### src/rtl/sparse_match_sequencer.sv
// sparse_match_sequencer
//   Walks the set bits of a latched match mask, one beat per cycle, and for
//   each match reports the dense lane index plus the compressed-buffer offsets
//   into the weight and activation streams.  An empty match mask still yields
//   exactly one beat (oEmpty=1, oLast=1) so downstream sees one beat per set.
//
// Ports:
//   clock, resetn          single clock, synchronous active-low reset
//   ivalid/iready          input handshake for {bitmaskW, bitmaskA, matchMask}
//   bitmaskW, bitmaskA     weight / activation nonzero masks
//   matchMask              bitmaskW & bitmaskA from the matcher (not re-checked)
//   ovalid/oready          output beat handshake
//   oIndex                 dense lane of the current match
//   oOffsetW, oOffsetA     popcount of the W / A mask below oIndex
//   oLast                  final beat of the current set
//   oEmpty                 current set had no matches
//   oCount                 number of matches in the current set
module sparse_match_sequencer #(
    parameter int unsigned MASK_WIDTH  = 16,
    parameter int unsigned INDEX_WIDTH = 4
) (
    input  logic                   clock,
    input  logic                   resetn,
    input  logic                   ivalid,
    output logic                   iready,
    input  logic [MASK_WIDTH-1:0]  bitmaskW,
    input  logic [MASK_WIDTH-1:0]  bitmaskA,
    input  logic [MASK_WIDTH-1:0]  matchMask,
    output logic                   ovalid,
    input  logic                   oready,
    output logic [INDEX_WIDTH-1:0] oIndex,
    output logic [INDEX_WIDTH-1:0] oOffsetW,
    output logic [INDEX_WIDTH-1:0] oOffsetA,
    output logic                   oLast,
    output logic                   oEmpty,
    output logic [INDEX_WIDTH:0]   oCount
);

    localparam logic [0:0] ST_IDLE = 1'b0;
    localparam logic [0:0] ST_EMIT = 1'b1;

    logic [0:0]            state;
    logic [MASK_WIDTH-1:0] reg_w;
    logic [MASK_WIDTH-1:0] reg_a;
    logic [MASK_WIDTH-1:0] remaining;
    logic [INDEX_WIDTH:0]  count_q;
    logic                  empty_q;
    logic                  last_q;

    logic [INDEX_WIDTH-1:0] cur_idx;
    logic                   found;
    logic [MASK_WIDTH-1:0]  low_mask;
    logic [INDEX_WIDTH:0]   pop_w;
    logic [INDEX_WIDTH:0]   pop_a;
    logic                   emit_last;

    function automatic logic [INDEX_WIDTH:0] popcount(input logic [MASK_WIDTH-1:0] v);
        logic [INDEX_WIDTH:0] c;
        c = '0;
        for (int unsigned i = 0; i < MASK_WIDTH; i++) begin
            c = c + (INDEX_WIDTH+1)'(v[i]);
        end
        return c;
    endfunction

    // Lowest set bit of remaining, and a mask of all lanes strictly below it.
    always_comb begin
        cur_idx  = '0;
        found    = 1'b0;
        low_mask = '0;
        for (int unsigned i = 0; i < MASK_WIDTH; i++) begin
            if (remaining[i] && !found) begin
                cur_idx = INDEX_WIDTH'(i);
                found   = 1'b1;
            end
        end
        for (int unsigned i = 0; i < MASK_WIDTH; i++) begin
            low_mask[i] = (INDEX_WIDTH'(i) < cur_idx);
        end
        pop_w     = popcount(reg_w & low_mask);
        pop_a     = popcount(reg_a & low_mask);
        // An empty set presents a single beat that is also the last one.
        emit_last = empty_q || (popcount(remaining) == (INDEX_WIDTH+1)'(1));
    end

    assign iready   = resetn && (state == ST_IDLE);
    assign ovalid   = (state == ST_EMIT);
    assign oIndex   = cur_idx;
    assign oOffsetW = pop_w[INDEX_WIDTH-1:0];
    assign oOffsetA = pop_a[INDEX_WIDTH-1:0];
    // In IDLE oLast holds the value of the final beat of the previous set.
    assign oLast    = (state == ST_EMIT) ? emit_last : last_q;
    assign oEmpty   = empty_q;
    assign oCount   = count_q;

    always_ff @(posedge clock) begin
        if (!resetn) begin
            state     <= ST_IDLE;
            reg_w     <= '0;
            reg_a     <= '0;
            remaining <= '0;
            count_q   <= '0;
            empty_q   <= 1'b0;
            last_q    <= 1'b0;
        end else if (state == ST_IDLE) begin
            if (ivalid && iready) begin
                reg_w     <= bitmaskW;
                reg_a     <= bitmaskA;
                remaining <= matchMask;
                count_q   <= popcount(matchMask);
                empty_q   <= (matchMask == '0);
                state     <= ST_EMIT;
            end
        end else begin
            if (oready) begin
                remaining <= remaining & (remaining - MASK_WIDTH'(1));
                if (emit_last) begin
                    last_q <= 1'b1;
                    state  <= ST_IDLE;
                end
            end
        end
    end

endmodule
### config.mk
export PLATFORM = ihp-sg13g2
export DESIGN_NAME = sparse_match_sequencer
export DESIGN_NICKNAME = d
export VERILOG_FILES = /design/src/rtl/sparse_match_sequencer.sv
export SDC_FILE = /design/constraint.sdc
export NUM_CORES = 1
export LEC_CHECK = 0
export ABC_AREA = 1
export BUFFER_PORTS_ARGS = -buffer_cell sg13g2_buf_2
export CAP_MARGIN = 5
export CORE_MARGIN = 25
export CORE_UTILIZATION = 35
export DETAILED_ROUTE_END_ITERATION = 16
export PLACE_DENSITY = 0.56
export SETUP_SLACK_MARGIN = 0.4
export SLEW_MARGIN = 20
export SYNTH_ARGS = -nofsm -noshare
export SYNTH_HDL_FRONTEND = slang
export SYNTH_SLANG_ARGS = --single-unit
### constraint.sdc
create_clock -name clock -period 5.4 [get_ports clock]
set_clock_uncertainty 0.2 [all_clocks]
set_input_delay 0.54 -clock clock [delete_from_list [all_inputs] [get_ports clock]]
set_output_delay 0.54 -clock clock [all_outputs]
set_load 0.05 [all_outputs]
# ---- Yosys cells after proc, flatten, opt, wreduce, memory -nomap -nowiden
# Index checks and enable logic that the tools add are counted.
dict set report word_totals {
  in_bits 52
  reg_bits 56
}
dict set report op_classes {
  eq_ne 2
  order_cmp 15
  bitwise_logic 4
  add_sub_neg 61
  reduce_logical 38
  n_mux 38
}
# operator n
set ops {}
lappend ops {{$add A5 B1 Y5} 22}
lappend ops {{$add A4 B1 Y4} 24}
lappend ops {{$mux W4} 13}
lappend ops {{$mux W16} 3}
lappend ops {{$and A16 B15 Y16} 2}
lappend ops {{$lt A4 B4 Y1 const A} 7}
lappend ops {{$mux W1} 21}
lappend ops {{$logic_and A1 B1 Y1} 17}
lappend ops {{$add A3 B1 Y4} 4}
lappend ops {{$and A16 B16 Y16} 1}
lappend ops {{$logic_not A16 Y1} 1}
lappend ops {{$lt A3 B4 Y1 const A} 4}
lappend ops {{$sub A16 B1 Y16 const B} 1}
lappend ops {{$logic_not A1 Y1} 15}
lappend ops {{$add A2 B1 Y3} 4}
lappend ops {{$add A4 B1 Y5} 2}
lappend ops {{$add A1 B1 Y2} 4}
lappend ops {{$lt A1 B4 Y1 const A} 2}
lappend ops {{$lt A2 B4 Y1 const A} 2}
lappend ops {{$eq A5 B1 Y1 const B} 1}
lappend ops {{$reduce_and A2 Y1} 2}
lappend ops {{$reduce_and A3 Y1} 1}
lappend ops {{$mux W2} 1}
lappend ops {{$ne A2 B2 Y1 const B} 1}
lappend ops {{other kinds (3)} 3}

# ---- Logic depth before layout (Yosys ltp)
# Gate-level depths: netlist (run 1).
dict set report depth {
  word_depth 63
  mapped_depth 30
  ltp_nobuf 30
}

# ---- Least setup slack after synthesis (run 1)
# No wires, ideal clock.
dict set report synth_path {
  kind {register -> output}
  start {register remaining[3]}
  end {output port oOffsetA[2]}
  required_ps 4660
  t_arrival_ps 3009
  path_stages_with_launch 23
  setup_slack_ps 1651
  path_cell_list {dfrbpq_1 nor2_2 nand4_1 nor3_2 nand4_1 nor3_2 nand4_1 inv_2 nor2_2 inv_1 nand2_1 nor2b_1 xor2_1 a21oi_2 xnor2_1 xnor2_1 xnor2_1 xnor2_1 xnor2_1 nor2_2 nor2_1 nor2b_1 nor2_1}
}
dict set report synth_via {
  elab_chain_len 55
  word_cells_on_any_way 81
}
# item line_no
set synth_rtl {}
lappend synth_rtl {{from (decl)} 45} ;# logic [MASK_WIDTH-1:0] remaining;
lappend synth_rtl {{from (signal assigned)} 109} ;# remaining <= matchMask;
lappend synth_rtl {{from (signal assigned)} 116} ;# remaining <= remaining & (remaining - MASK_WIDTH'(1));
lappend synth_rtl {{$logic_and A1 B1 Y1 *} 72} ;# if (remaining[i] && !found) begin
lappend synth_rtl {{$mux W1 *} 72}
lappend synth_rtl {{$logic_not A1 Y1} 72}
lappend synth_rtl {{$logic_and A1 B1 Y1} 72}
lappend synth_rtl {{$mux W1} 72}
lappend synth_rtl {{$logic_not A1 Y1} 72}
lappend synth_rtl {{$logic_and A1 B1 Y1} 72}
lappend synth_rtl {{$mux W1} 72}
lappend synth_rtl {{[... 30 more ...]} n/a}
lappend synth_rtl {{via oIndex[3]} 31} ;# output logic [INDEX_WIDTH-1:0] oIndex,
lappend synth_rtl {{$lt A1 B4 Y1} 78} ;# low_mask[i] = (INDEX_WIDTH'(i) < cur_idx);
lappend synth_rtl {{$and A16 B15 Y16 *} 81} ;# pop_a = popcount(reg_a & low_mask);
lappend synth_rtl {{$add A1 B1 Y2} 61} ;# c = c + (INDEX_WIDTH+1)'(v[i]);
lappend synth_rtl {{$add A2 B1 Y3} 61}
lappend synth_rtl {{$add A3 B1 Y4} 61}
lappend synth_rtl {{$add A4 B1 Y4 (10 in a row)} 61}
lappend synth_rtl {{$add A4 B1 Y4 * (2 in a row)} 61}
lappend synth_rtl {{to (decl)} 33} ;# output logic [INDEX_WIDTH-1:0] oOffsetA,
# The timed path passes the listed nets; every way through them passes the cells marked *.

# ---- Worst setup path in the final report (run 1)
dict set report layout_path {
  start {register remaining[2]}
  end {output port oOffsetA[2]}
}
dict set report layout_via {
  elab_chain_len 58
  word_cells_on_any_way 85
}
# item line_no
set layout_rtl {}
lappend layout_rtl {{$logic_and A1 B1 Y1 *} 72}
lappend layout_rtl {{$mux W1} 72}
lappend layout_rtl {{$logic_not A1 Y1} 72}
lappend layout_rtl {{$logic_and A1 B1 Y1} 72}
lappend layout_rtl {{$mux W1} 72}
lappend layout_rtl {{$logic_not A1 Y1} 72}
lappend layout_rtl {{$logic_and A1 B1 Y1} 72}
lappend layout_rtl {{$mux W1} 72}
lappend layout_rtl {{[... 32 more ...]} n/a}
lappend layout_rtl {{$mux W4 *} 72}
lappend layout_rtl {{$lt A1 B4 Y1} 78}
lappend layout_rtl {{$and A16 B15 Y16 *} 81}
lappend layout_rtl {{$add A1 B1 Y2} 61}
lappend layout_rtl {{$add A2 B1 Y3} 61}
lappend layout_rtl {{$add A3 B1 Y4} 61}
lappend layout_rtl {{$add A4 B1 Y4 (10 in a row)} 61}
lappend layout_rtl {{$add A4 B1 Y4 * (2 in a row)} 61}
# Mark *: on every way between the ends. The rest lies on a longest branch, timed or not.

==> results of run 1 <==
-- synthesized netlist by cell type (6+ instances only) --
master and number:
sg13g2_a21oi_1 56, sg13g2_buf_1 20, sg13g2_dfrbpq_1 54, sg13g2_inv_1 101, sg13g2_nand2_1 73, sg13g2_nand2_2 9
sg13g2_nand2b_1 9, sg13g2_nand3_1 90, sg13g2_nand4_1 7, sg13g2_nor2_1 49, sg13g2_nor2_2 12, sg13g2_nor2b_1 24
sg13g2_nor3_1 6, sg13g2_o21ai_1 64, sg13g2_xnor2_1 41, sg13g2_xor2_1 9
-- kinds of logic (layout without fill, tap and decap cells) --
| group | Yosys count | count (layout) | synth area share (%) |
|---|---|---|---|
| flip-flops | 54 | 54 | 33.3 |
| XOR/XNOR | 50 | 50 | 9.13 |
| other | 1 | 54 | 0.0913 |
| buffers and inverters | 124 | 211 | 9.01 |
| AO/OA/AOI/OAI | 133 | 133 | 15.9 |
| AND/OR/NAND/NOR | 297 | 297 | 32.6 |
-- power breakdown --
group | internal (uW) | switching, uW
clock network | 124 | 103
registers | 593 | 20.7
logic | 188 | 356
total | 905 | 480
-- area by class of cell --
class | instances | area (sq um)
timing repair buffer | 96 | 824
clock inverter | 2 | 10.9
fill | 1486 | 12900
multi-input combinational | 480 | 4580
clock buffer | 9 | 212
tie | 54 | 392
sequential | 54 | 2650
inverter | 104 | 572
-- path summary, 6_finish.rpt --
kind | from | to | slack, ns | depth (start not counted)
setup / recovery | remaining[2] | oOffsetA[2] | 1.03 | 28
hold / removal | reg_w[6] | reg_w[6] | 0.09 | 2
setup reg to reg | remaining[0] | ovalid | 3.05 | 19
hold reg to reg | reg_w[6] | reg_w[6] | 0.09 | 2
-- worst max-delay path: cells and delay by family, from the launching register on --
family                 cells  cell delay, ns
AO/OA/AOI/OAI              1            0.19
AND/OR/NAND/NOR           22            2.42
flip-flops                 1            0.23
XOR/XNOR                   1            0.19
buffers and inverters      4            0.39
-- metrics by stage --
stage	hold WS, ns	std cells	total power [uW]	utilization (%)	instance area [sq um]
final	0.0924	799	1390	41.7	9240
after global routing	0.110	799	1470	41.7	9240
after CTS	0.0969	799	1400	41.7	9240
after detailed placement	0.0868	788	1170	40.7	9010
after global placement	0.0878	788	1150	40.7	9010
after floorplan	0.0702	712	1020	-	8340
-- layer usage --
layer	GRT usage, %	vias up	share of wire, %
Metal5	0	-	0.095
Metal2	14.6	1909	53
Metal4	0	6	1.8
Metal3	9.83	94	45
Metal1	-	2420	-
-- registers in the layout (all words and copies together) (netlist names) --
register	count
last_q	1
oEmpty	1
reg_a	15
remaining	16
oCount	5
ovalid	1
reg_w	15
==> reports/metrics.sh, run 1 <==
TIMING_WORST_SLEW_PIN_VALUE_NS=0.290
DRT_PRE_ANTENNA_ITERS=4
SETUP_VIOLATIONS_FINAL=0
CORE_AREA_SQ_UM=22100
TIMING.FINAL.HOLD_VIOLATIONS=0
LAYOUT.CELLS.MOST_COMMON='sg13g2_inv_1'
ROWS=39
CP.REQUIRED_NS=4.66
TIMING.FINAL.CRIT_SHARE_PCT=80.9
DETAILED_ROUTED_WIRE_LENGTH_ON_METAL3_MM=8.04
WL_METAL4_UM=313
DP_HPWL_MM=15.2
ROUTED_WIRE_LENGTH_PER_INSTANCE_UM=22.3
OUTCOME='completed'
WORST_SETUP_SLACK_AFTER_PLACEMENT_NS=1.23
RESIDUAL_ANTENNA_VIOLATING_NET_COUNT_AFTER_DETAILED_ROUTING=0
DIE_W_UM=201
CTS_ROOT_BUFFER='sg13g2_buf_8'
ANTENNA-DIODE-COUNT=0
SYNTH_TOP_AREA_CELL='sg13g2_dfrbpq_1'
GRT_REMAINING_OVERFLOW=0
IR_WORST_VDD_mV=2.70
WORSTSKEWPAIRLATENCY_NS=0.18
GLOBAL_ROUTE_WIRE_LENGTH_BEFORE_REPAIR_MM=27.8
NUMBER_OF_DRC_VIOLATIONS_AFTER_DETAILED_ROUTING_ITERATION_0=216
CTS.SINKS=54
GP_ROUTABILITY_CONGESTION=0.509
MAX_CAP_VIOL_COUNT=0
CP_SLOWEST_STAGE_DELAY_NS=0.26
DIEAREA_SQ_UM=40300
MAXSLEWVIOLCOUNT=0
CTS_BUFFERS=9
SETUP_TNS_NS=0
FANOUT_VIOLATIONS=0
WELL_TAP_COUNT=0
GRT_ANTENNA_BEFORE_REPAIR=0
GLOBALROUTETOTALUTIL_PCT=5.99
CP_SLOWEST_CELL='sg13g2_nand4_1'
DETAILROUTE.VIA_COUNT=4429
FINALNETCOUNT=851
CRITICALPATHCATEGORY='reg2out'
CTS_MAX_PATH_BUFFERS=2
POSTROUTEWIRELENGTH_MM=17.8
LAYOUT.CELLS.MOST_COMMON_LIST='sg13g2_inv_1 (103), sg13g2_nand3_1 (90), sg13g2_nand2_1 (73)'
POST_CTS.RESIZED_INSTANCES=0
CTS_POST_SETUP_BUFFERS_INSERTED=0
SYNTH.CELL_AREA_SQ_UM=7950
SYNTH_SEQ_CELLS=54
FIRST_GLOBAL_VIAS=4518
LAYOUT_MIN_CYCLE_TIME_NS=4.37
TOP_AREA_CELLS_IN_THE_SYNTHESIZED_NETLIST='sg13g2_dfrbpq_1 (33%), sg13g2_nand3_1 (10%), sg13g2_xnor2_1 (7.5%)'
SYNTH_CELLS=659
CLK_PIN_SLEW_NS=0.03
POST_CTS_HOLD_BUFFER_COUNT=0
MAXSLEWHEADROOM_PCT=88.4
START_UTIL_PCT=35.9
SYNTH-SEQ-AREA-SHARE_PCT=33.3
POWER.STATIC_LEAKAGE_uW=0.827
CP-START-KIND='register'
HOLD_PATH.CLASS='reg2reg'
SYNTH.AVG_CELL_AREA_SQ_UM=12.1
SYNTH-MAIN-FF-CELL='sg13g2_dfrbpq_1'
YS_WARN_COUNT=1
DIE_HT_UM=201
CRITICAL-PATH-TOP-CELL-BY-COUNT='sg13g2_nor2_2'
CRITICAL_PATH_ENDPOINT_CATEGORY='primary output'
FINALWORSTSETUPSLACK_NS=1.03
PORTBUFFERS=70
POWER_DENSITY_nW_PER_UM2=150
TRITONCTS='built'
SHARE_OF_LAYOUT_CELLS_ABOVE_DRIVE_STRENGTH_1_PCT=14.3
CRIT_ARRIVAL_NS=3.63
IO_PINS=73
MAX_CLOCK_FREQ_MHz=229
FLOW.AREA_GROWTH_FROM_SYNTHESIS_PCT=16.2
GRT_SETUP_UNREPAIRED='false'
METAL2_ROUTED_LENGTH_MM=9.43
DRC=0
YOSYS.AREA.TOP_TYPE_SHARE_PCT=33.3
GRT_START_MAX_NET_PINS=9
SYNTH.DISTINCT_CELLS=28
VIAS_PER_CELL=5.54
WORSTPATHMAXFANOUT=5
CTS-HTREE-LEVELS=3
No activity file was read; power rests on OpenSTA's default activity.
==> run 2, diff against run 1 <==
- clock period: 5.4 -> 4.1 ns (I/O delays scaled with it)
==> reports/metrics.sh, run 2 (synthesis gave the netlist of run 1 again) <==
FIRST_GLOBAL_VIAS=4936  # +9.3%
LAYOUT.CELLS.MOST_COMMON_LIST='sg13g2_buf_1 (141), sg13g2_inv_1 (98), sg13g2_nand3_1 (90)'
DP_HPWL_MM=15.2  # -0.13%
NUMBER_OF_DRC_VIOLATIONS_AFTER_DETAILED_ROUTING_ITERATION_0=215  # -0.46%
GR-USAGE-METAL2_PCT=15.8  # +1.2 points
CP_SLOWEST_CELL='sg13g2_dfrbpq_2'
DRT_PRE_ANTENNA_ITERS=4  # unchanged
AREA_OF_COMBINATIONAL_CELLS_WITH_MULTIPLE_INPUTS_SQ_UM=4750  # +3.8%
DIE_W_UM=201  # unchanged
POSTROUTEWIRELENGTH_MM=20.0  # +12%
REGISTERS.TOP_BY_FF_COUNT='remaining'
MAXSLEWVIOLCOUNT=0  # unchanged
COMBINED_FLIP_FLOP_AND_LATCH_CELL_AREA_SQ_UM=2650  # +0.27%
ROWS=39  # unchanged
CRITICAL_PATH_ENDPOINT_CATEGORY='primary output'
DIEAREA_SQ_UM=40300  # unchanged
POWER_DENSITY_nW_PER_UM2=189  # +26%
LARGEST_REGISTER_FF_COUNT=16  # unchanged
SETUP_VIOLATIONS_FINAL=0  # unchanged
GRT_START_MAX_NET_PINS=9  # unchanged
CRITICALPATHCATEGORY='reg2out'
CORE_AREA_SQ_UM=22100  # unchanged
LAYOUT.CELLS.MOST_COMMON='sg13g2_buf_1'
WORSTSKEWPAIRLATENCY_NS=0.18  # about the same
WORSTPATHMAXFANOUT=4  # -1
GLOBAL_ROUTE_WIRE_LENGTH_BEFORE_REPAIR_MM=30.3  # +8.8%
GLOBALROUTEMETAL3UTIL_PCT=10.4  # +0.54 points
WELL_TAP_COUNT=0  # unchanged
REG2REG_FROM='remaining[0]'
VIAS_PER_CELL=5.41  # -2.4%
GLOBAL_ROUTE.PEAK_USAGE_LAYER='Metal2'
SHARE_OF_LAYOUT_CELLS_ABOVE_DRIVE_STRENGTH_1_PCT=19.0  # +4.7 points
FANOUT_VIOLATIONS=0  # unchanged
PORTBUFFERS=70  # unchanged
TIMING.REG2REG.WORST_PATH_DEPTH=19  # unchanged
MAX_CAP_VIOL_COUNT=0  # unchanged
TRITONCTS='built'
ROUTED_WIRE_LENGTH_PER_INSTANCE_UM=21.6  # -3.3%
IO_PINS=73  # unchanged
CLK_PIN_SLEW_NS=0.03  # about the same
SETUP_TNS_NS=0  # unchanged
ANTENNA-DIODE-COUNT=0  # unchanged
GP_ROUTABILITY_CONGESTION=0.504  # -1.1%
WORSTHOLDENDPOINT='reg_a[12]'
FINALNETCOUNT=979  # +15%
MAXSLEWHEADROOM_PCT=91.3  # +2.8 points
DETAILROUTE.VIA_COUNT=5014  # +13%
TIMING.FINAL.HOLD_VIOLATIONS=0  # unchanged
POWER.TOTAL_uW=1990  # +43%
CP-START-KIND='register'
HOLDCRITSTARTPOINT='reg_a[12]'
IR_WORST_VDD_mV=4.42  # +64%
RESIDUAL_ANTENNA_VIOLATING_NET_COUNT_AFTER_DETAILED_ROUTING=0  # unchanged
LAYOUT_MIN_CYCLE_TIME_NS=4.04
OUTCOME='completed'
CTS-HTREE-LEVELS=3  # unchanged
BIGGESTREGSBYFLOPS='remaining (16), reg_a (15), reg_w (15)'
CP_SLOWEST_STAGE_DELAY_NS=0.18  # -0.08 ns
GLOBALROUTETOTALUTIL_PCT=6.52  # +0.53 points
CRITICAL-PATH-TOP-CELL-BY-COUNT='sg13g2_buf_1'
N_FILL_CELL=1384  # -6.9%
CTS_ROOT_BUFFER='sg13g2_buf_8'
GRT_ANTENNA_BEFORE_REPAIR=0  # unchanged
TIMING.FINAL.CRIT_SHARE_PCT=98.5
GRT_REMAINING_OVERFLOW=0  # unchanged
CRIT_ARRIVAL_NS=3.43  # -0.20 ns
MAX_CLOCK_FREQ_MHz=248
TIMING_WORST_SLEW_PIN_VALUE_NS=0.219  # -0.0712 ns
FF2FF_SETUP_SLACK_NS=1.76  # -1.29 ns
START_UTIL_PCT=35.9  # unchanged
CTS_MAX_PATH_BUFFERS=2  # unchanged
HOLD-PATH-CELL-COUNT=2  # unchanged
CP.REQUIRED_NS=3.49  # -1.17 ns
FLOW.AREA_GROWTH_FROM_SYNTHESIS_PCT=32.5
CTS.SINKS=54  # unchanged
DRC=0  # unchanged
PLACED_CELL_AREA_SQ_UM=9020  # about the same
HOLD_PATH.CLASS='reg2reg'
DIE_HT_UM=201  # unchanged
GLOBAL_ROUTE.USAGE.METAL4_PCT=0.545  # +0.54 points
CTS_BUFFERS=9  # unchanged
REG2REG_TO='ovalid'
FINISH.INSTANCE_AREA_SQ_UM=10500  # +14%
POWER.STATIC_LEAKAGE_uW=0.769  # -7.0%
GRT_SETUP_UNREPAIRED='true'
POST_CTS_HOLD_BUFFER_COUNT=0  # unchanged
-- run 2: layer usage --
metal   wire length, um  share of wire, %  up-vias
Metal3             8460                42      160
Metal2            10300                52     2176
Metal1                -                 -     2678
Metal4             1230               6.2        0
Metal5                0                 0        -
-- run 2: layout make-up --
class	count	share of cell area, %
tie cells	54	3.72
clock inverters	2	0.103
clock buffers	9	2.02
repair buffers	224	18.3
flip-flops and latches	54	25.2
inverters	104	5.55
multi-input cells	480	45.1
-- run 2: report_power, final --
group	internal, uW	total, uW	switching [uW]
Clock	163	298	135
Combinational	356	879	523
Sequential	783	809	26.5
Total	1300	1990	684
-- run 2: how the worst max path moves through the flow --
stage,cells past startpoint,end,slack [ns],start
final,38,oIndex[2],0.06,remaining[1]
after global routing,30,oOffsetA[2],-0.16,remaining[2]
after CTS,22,oOffsetA[1],0.31,remaining[1]
after detailed placement,27,oOffsetW[3],0.16,remaining[2]
after global placement,28,oOffsetA[2],0.21,remaining[2]
after floorplan,22,oOffsetA[2],0.48,remaining[3]
-- run 2: critical path: cells and delay by family (launching register included) --
family,cells,cell delay (ns)
buffers and inverters,31,2.18
AND/OR/NAND/NOR,7,0.88
flip-flops,1,0.18
-- run 2: stage by stage --
step	utilization (%)	setup slack [ns]	cells	hold slack [ns]
after floorplan	-	0.481	712	0.0702
after global placement	40.7	0.210	789	0.0874
after detailed placement	40.7	0.159	789	0.0883
after CTS	45.9	0.309	902	0.0983
after global routing	47.6	-0.158	927	0.113
final	47.6	0.0620	927	0.0946
-- run 2: what timing repair did --
item,in CTS,in global routing
setup endpoints to repair,8,9
pin swaps,35,44
gates resized for setup,38,40
setup buffers,102,25
==> run 3, diff against run 2 <==
- BUFFER_PORTS_ARGS: -buffer_cell sg13g2_buf_2 -> -buffer_cell sg13g2_buf_4
==> reports/metrics.sh, run 3 (synthesis gave the netlist of run 1 again) <==
WORSTPATHMAXFANOUT=6  # +2
TIMING.REG2REG.WORST_PATH_DEPTH=20  # +1
CORE_AREA_SQ_UM=22100  # unchanged
MAX_CLOCK_FREQ_MHz=259  # +4.8%
CP_SLOWEST_STAGE_DELAY_NS=0.20  # +0.02 ns
CP-START-KIND='register'
N_FILL_CELL=1408  # +1.7%
REG2REG_TO='ovalid'
IO_PINS=73  # unchanged
DIE_HT_UM=201  # unchanged
PORTBUFFERS=70  # unchanged
GRT_ANTENNA_BEFORE_REPAIR=0  # unchanged
DRT_PRE_ANTENNA_ITERS=4  # unchanged
DETAILROUTE.VIA_COUNT=4841  # -3.5%
FANOUT_VIOLATIONS=0  # unchanged
DP_HPWL_MM=15.5  # +1.8%
START_UTIL_PCT=35.9  # unchanged
GLOBALROUTETOTALUTIL_PCT=6.51  # -0.0073 points
FIN_CELLS=910  # -1.8%
TOTAL_SWITCHING_POWER_uW=678  # -0.93%
FIRST_GLOBAL_VIAS=4854  # -1.7%
GRT_START_MAX_NET_PINS=9  # unchanged
COMBINATIONALPOWERSHARE_PCT=44.5  # +0.2 points
LAYOUT.CELLS.MOST_COMMON='sg13g2_buf_1'
CLOCK_POWER_SHARE_PCT=14.9  # about the same
REG2REG_FROM='remaining[0]'
CRIT_ARRIVAL_NS=3.24  # -0.19 ns
AREA_OF_COMBINATIONAL_CELLS_WITH_MULTIPLE_INPUTS_SQ_UM=4710  # -0.84%
CRIT_CELLS=28  # -26%
GP_ROUTABILITY_CONGESTION=0.506  # +0.56%
MAXSLEWVIOLCOUNT=0  # unchanged
LAYOUT.CELLS.MOST_COMMON_LIST='sg13g2_buf_1 (129), sg13g2_inv_1 (99), sg13g2_nand3_1 (90)'
SETUP_VIOLATIONS_FINAL=0  # unchanged
P_INT_uW=1320  # +1.5%
WELL_TAP_COUNT=0  # unchanged
DIE_W_UM=201  # unchanged
CRITICAL_PATH.STARTPOINT='remaining[5]'
ANTENNA-DIODE-COUNT=0  # unchanged
GRT_SETUP_UNREPAIRED='true'
POWER_DENSITY_nW_PER_UM2=188  # -0.50%
CTS_BUFFERS=9  # unchanged
LARGEST_REGISTER_FF_COUNT=16  # unchanged
POST_CTS_HOLD_BUFFER_COUNT=0  # unchanged
PLACED_CELL_AREA_SQ_UM=9410  # +4.3%
PATH_BUF_INV=8  # -74%
SETUP_TNS_NS=0  # unchanged
MAX_CAP_VIOL_COUNT=0  # unchanged
VIAS_PER_CELL=5.32  # -1.6%
FF2FF_SETUP_SLACK_NS=1.78  # +0.02 ns
CP.REQUIRED_NS=3.49  # about the same
CRITICAL_PATH_ENDPOINT_CATEGORY='primary output'
NUMBER_OF_DRC_VIOLATIONS_AFTER_DETAILED_ROUTING_ITERATION_0=254  # +18%
POSTROUTEWIRELENGTH_MM=19.4  # -2.7%
HOLD_PATH.CLASS='reg2reg'
POWER.STATIC_LEAKAGE_uW=0.762  # -0.91%
DRC=0  # unchanged
FINISH.INSTANCE_AREA_SQ_UM=10700  # +1.2%
POWER.TOTAL_uW=2000  # +0.65%
MAXSLEWHEADROOM_PCT=91.2  # -0.096 points
FINALNETCOUNT=962  # -1.7%
DP.CELLS=790  # +0.13%
TRITONCTS='built'
POWER.SHARE.SWITCHING_PCT=33.9  # -0.54 points
REGISTERS.TOP_BY_FF_COUNT='remaining'
BIGGESTREGSBYFLOPS='remaining (16), reg_a (15), reg_w (15)'
CTS_ROOT_BUFFER='sg13g2_buf_8'
PWR-SHARE-SEQ_PCT=40.6  # about the same
LAYOUT_MIN_CYCLE_TIME_NS=3.85  # -0.184 ns
OUTCOME='completed'
DIEAREA_SQ_UM=40300  # unchanged
CTS-HTREE-LEVELS=3  # unchanged
TIMING_WORST_SLEW_PIN_VALUE_NS=0.221  # +0.00240 ns
COMBINED_FLIP_FLOP_AND_LATCH_CELL_AREA_SQ_UM=2650  # unchanged
CRITICALPATHCATEGORY='reg2out'
RESIDUAL_ANTENNA_VIOLATING_NET_COUNT_AFTER_DETAILED_ROUTING=0  # unchanged
WORSTSKEWPAIRLATENCY_NS=0.18  # about the same
WORST_SETUP_PATH_ENDPOINT='oOffsetW[1]'
CLK_PIN_SLEW_NS=0.03  # about the same
ROUTED_WIRE_LENGTH_PER_INSTANCE_UM=21.4  # -0.89%
IR_WORST_VDD_mV=3.17  # -28%
TIMING.FINAL.HOLD_VIOLATIONS=0  # unchanged
CTS_MAX_PATH_BUFFERS=2  # unchanged
CTS.SINKS=54  # unchanged
PATH_DELAY_FAMILY='simple AND/OR/NAND/NOR gates'
ROWS=39  # unchanged
GLOBAL_ROUTE_WIRE_LENGTH_BEFORE_REPAIR_MM=30.3  # +0.14%
FLOW.AREA_GROWTH_FROM_SYNTHESIS_PCT=34.0
CP_SLOWEST_CELL='sg13g2_dfrbpq_1'
SHARE_OF_LAYOUT_CELLS_ABOVE_DRIVE_STRENGTH_1_PCT=17.7  # -1.3 points
GRT_REMAINING_OVERFLOW=0  # unchanged
TIMING.FINAL.CRIT_SHARE_PCT=94.0  # -4.5 points
[run 3: cell count changes in the layout (fill, tap and decap cells not counted), sizes merged]
cell  change
buf      -17
[run 3: what timing repair did]
action / in CTS / in global routing
setup buffers: 81 / 28
pin swaps: 35 / 38
endpoints found under the setup margin: 8 / 8
gates resized for setup: 28 / 22
gates cloned: 0 / 0
endpoints found under the hold margin: 0 / 0
[run 3: how the worst min path moves through the flow]
stage               startpoint         to  slack, ns  cells after the start
finish                reg_w[8]   reg_w[8]       0.09                      2
global route         reg_a[12]  reg_a[12]       0.12                      2
CTS                  reg_a[12]  reg_a[12]        0.1                      2
detailed placement   reg_a[12]  reg_a[12]       0.09                      2
global placement      reg_w[2]   reg_w[2]       0.09                      2
floorplan            reg_a[12]  reg_a[12]       0.07                      2
[run 3: power by group through the flow]
stage | sequential, uW | combinational, uW | clock [uW]
6_report | 811 | 890 | 298
5_1_grt | 816 | 985 | 325
4_1_cts | 811 | 829 | 309
3_5_place_dp | 819 | 755 | 0
3_3_place_gp | 818 | 742 | 0
2_1_floorplan | 826 | 521 | 0
[run 3: per-stage QoR]
step | util [%] | hold slack [ns] | setup WS, ns
4_1_cts | 46.7 | 0.0969 | 0.403
3_5_place_dp | 42.5 | 0.0862 | 0.170
6_report | 48.1 | 0.0936 | 0.246
2_1_floorplan | - | 0.0702 | 0.481
5_1_grt | 48.1 | 0.116 | -0.0528
3_3_place_gp | 42.5 | 0.0859 | 0.269
[run 3: metal layers]
metal | GRT usage (%) | part of all wire (%) | wire [um] | vias to the layer above
Metal1 | - | - | - | 2635
Metal5 | 0 | 0 | 0 | -
Metal2 | 16.3 | 54 | 10500 | 2085
Metal4 | 0.434 | 3.8 | 744 | 0
Metal3 | 10.1 | 42 | 8220 | 121
[run 3: area by class of cell]
cell class	instances	area share, %
multi-input combinational	480	44.2
sequential	54	24.9
timing repair buffer	207	19.7
inverter	104	5.43
tie	54	3.68
clock buffer	9	1.99
clock inverter	2	0.102
[run 3: worst min-delay path, delay by kind of cell, from the launching register on]
| kind | cells | cell delay (ns) |
|---|---|---|
| AO/OA/AOI/OAI | 1 | 0.04 |
| flip-flops | 1 | 0.18 |
| AND/OR/NAND/NOR | 1 | 0.04 |
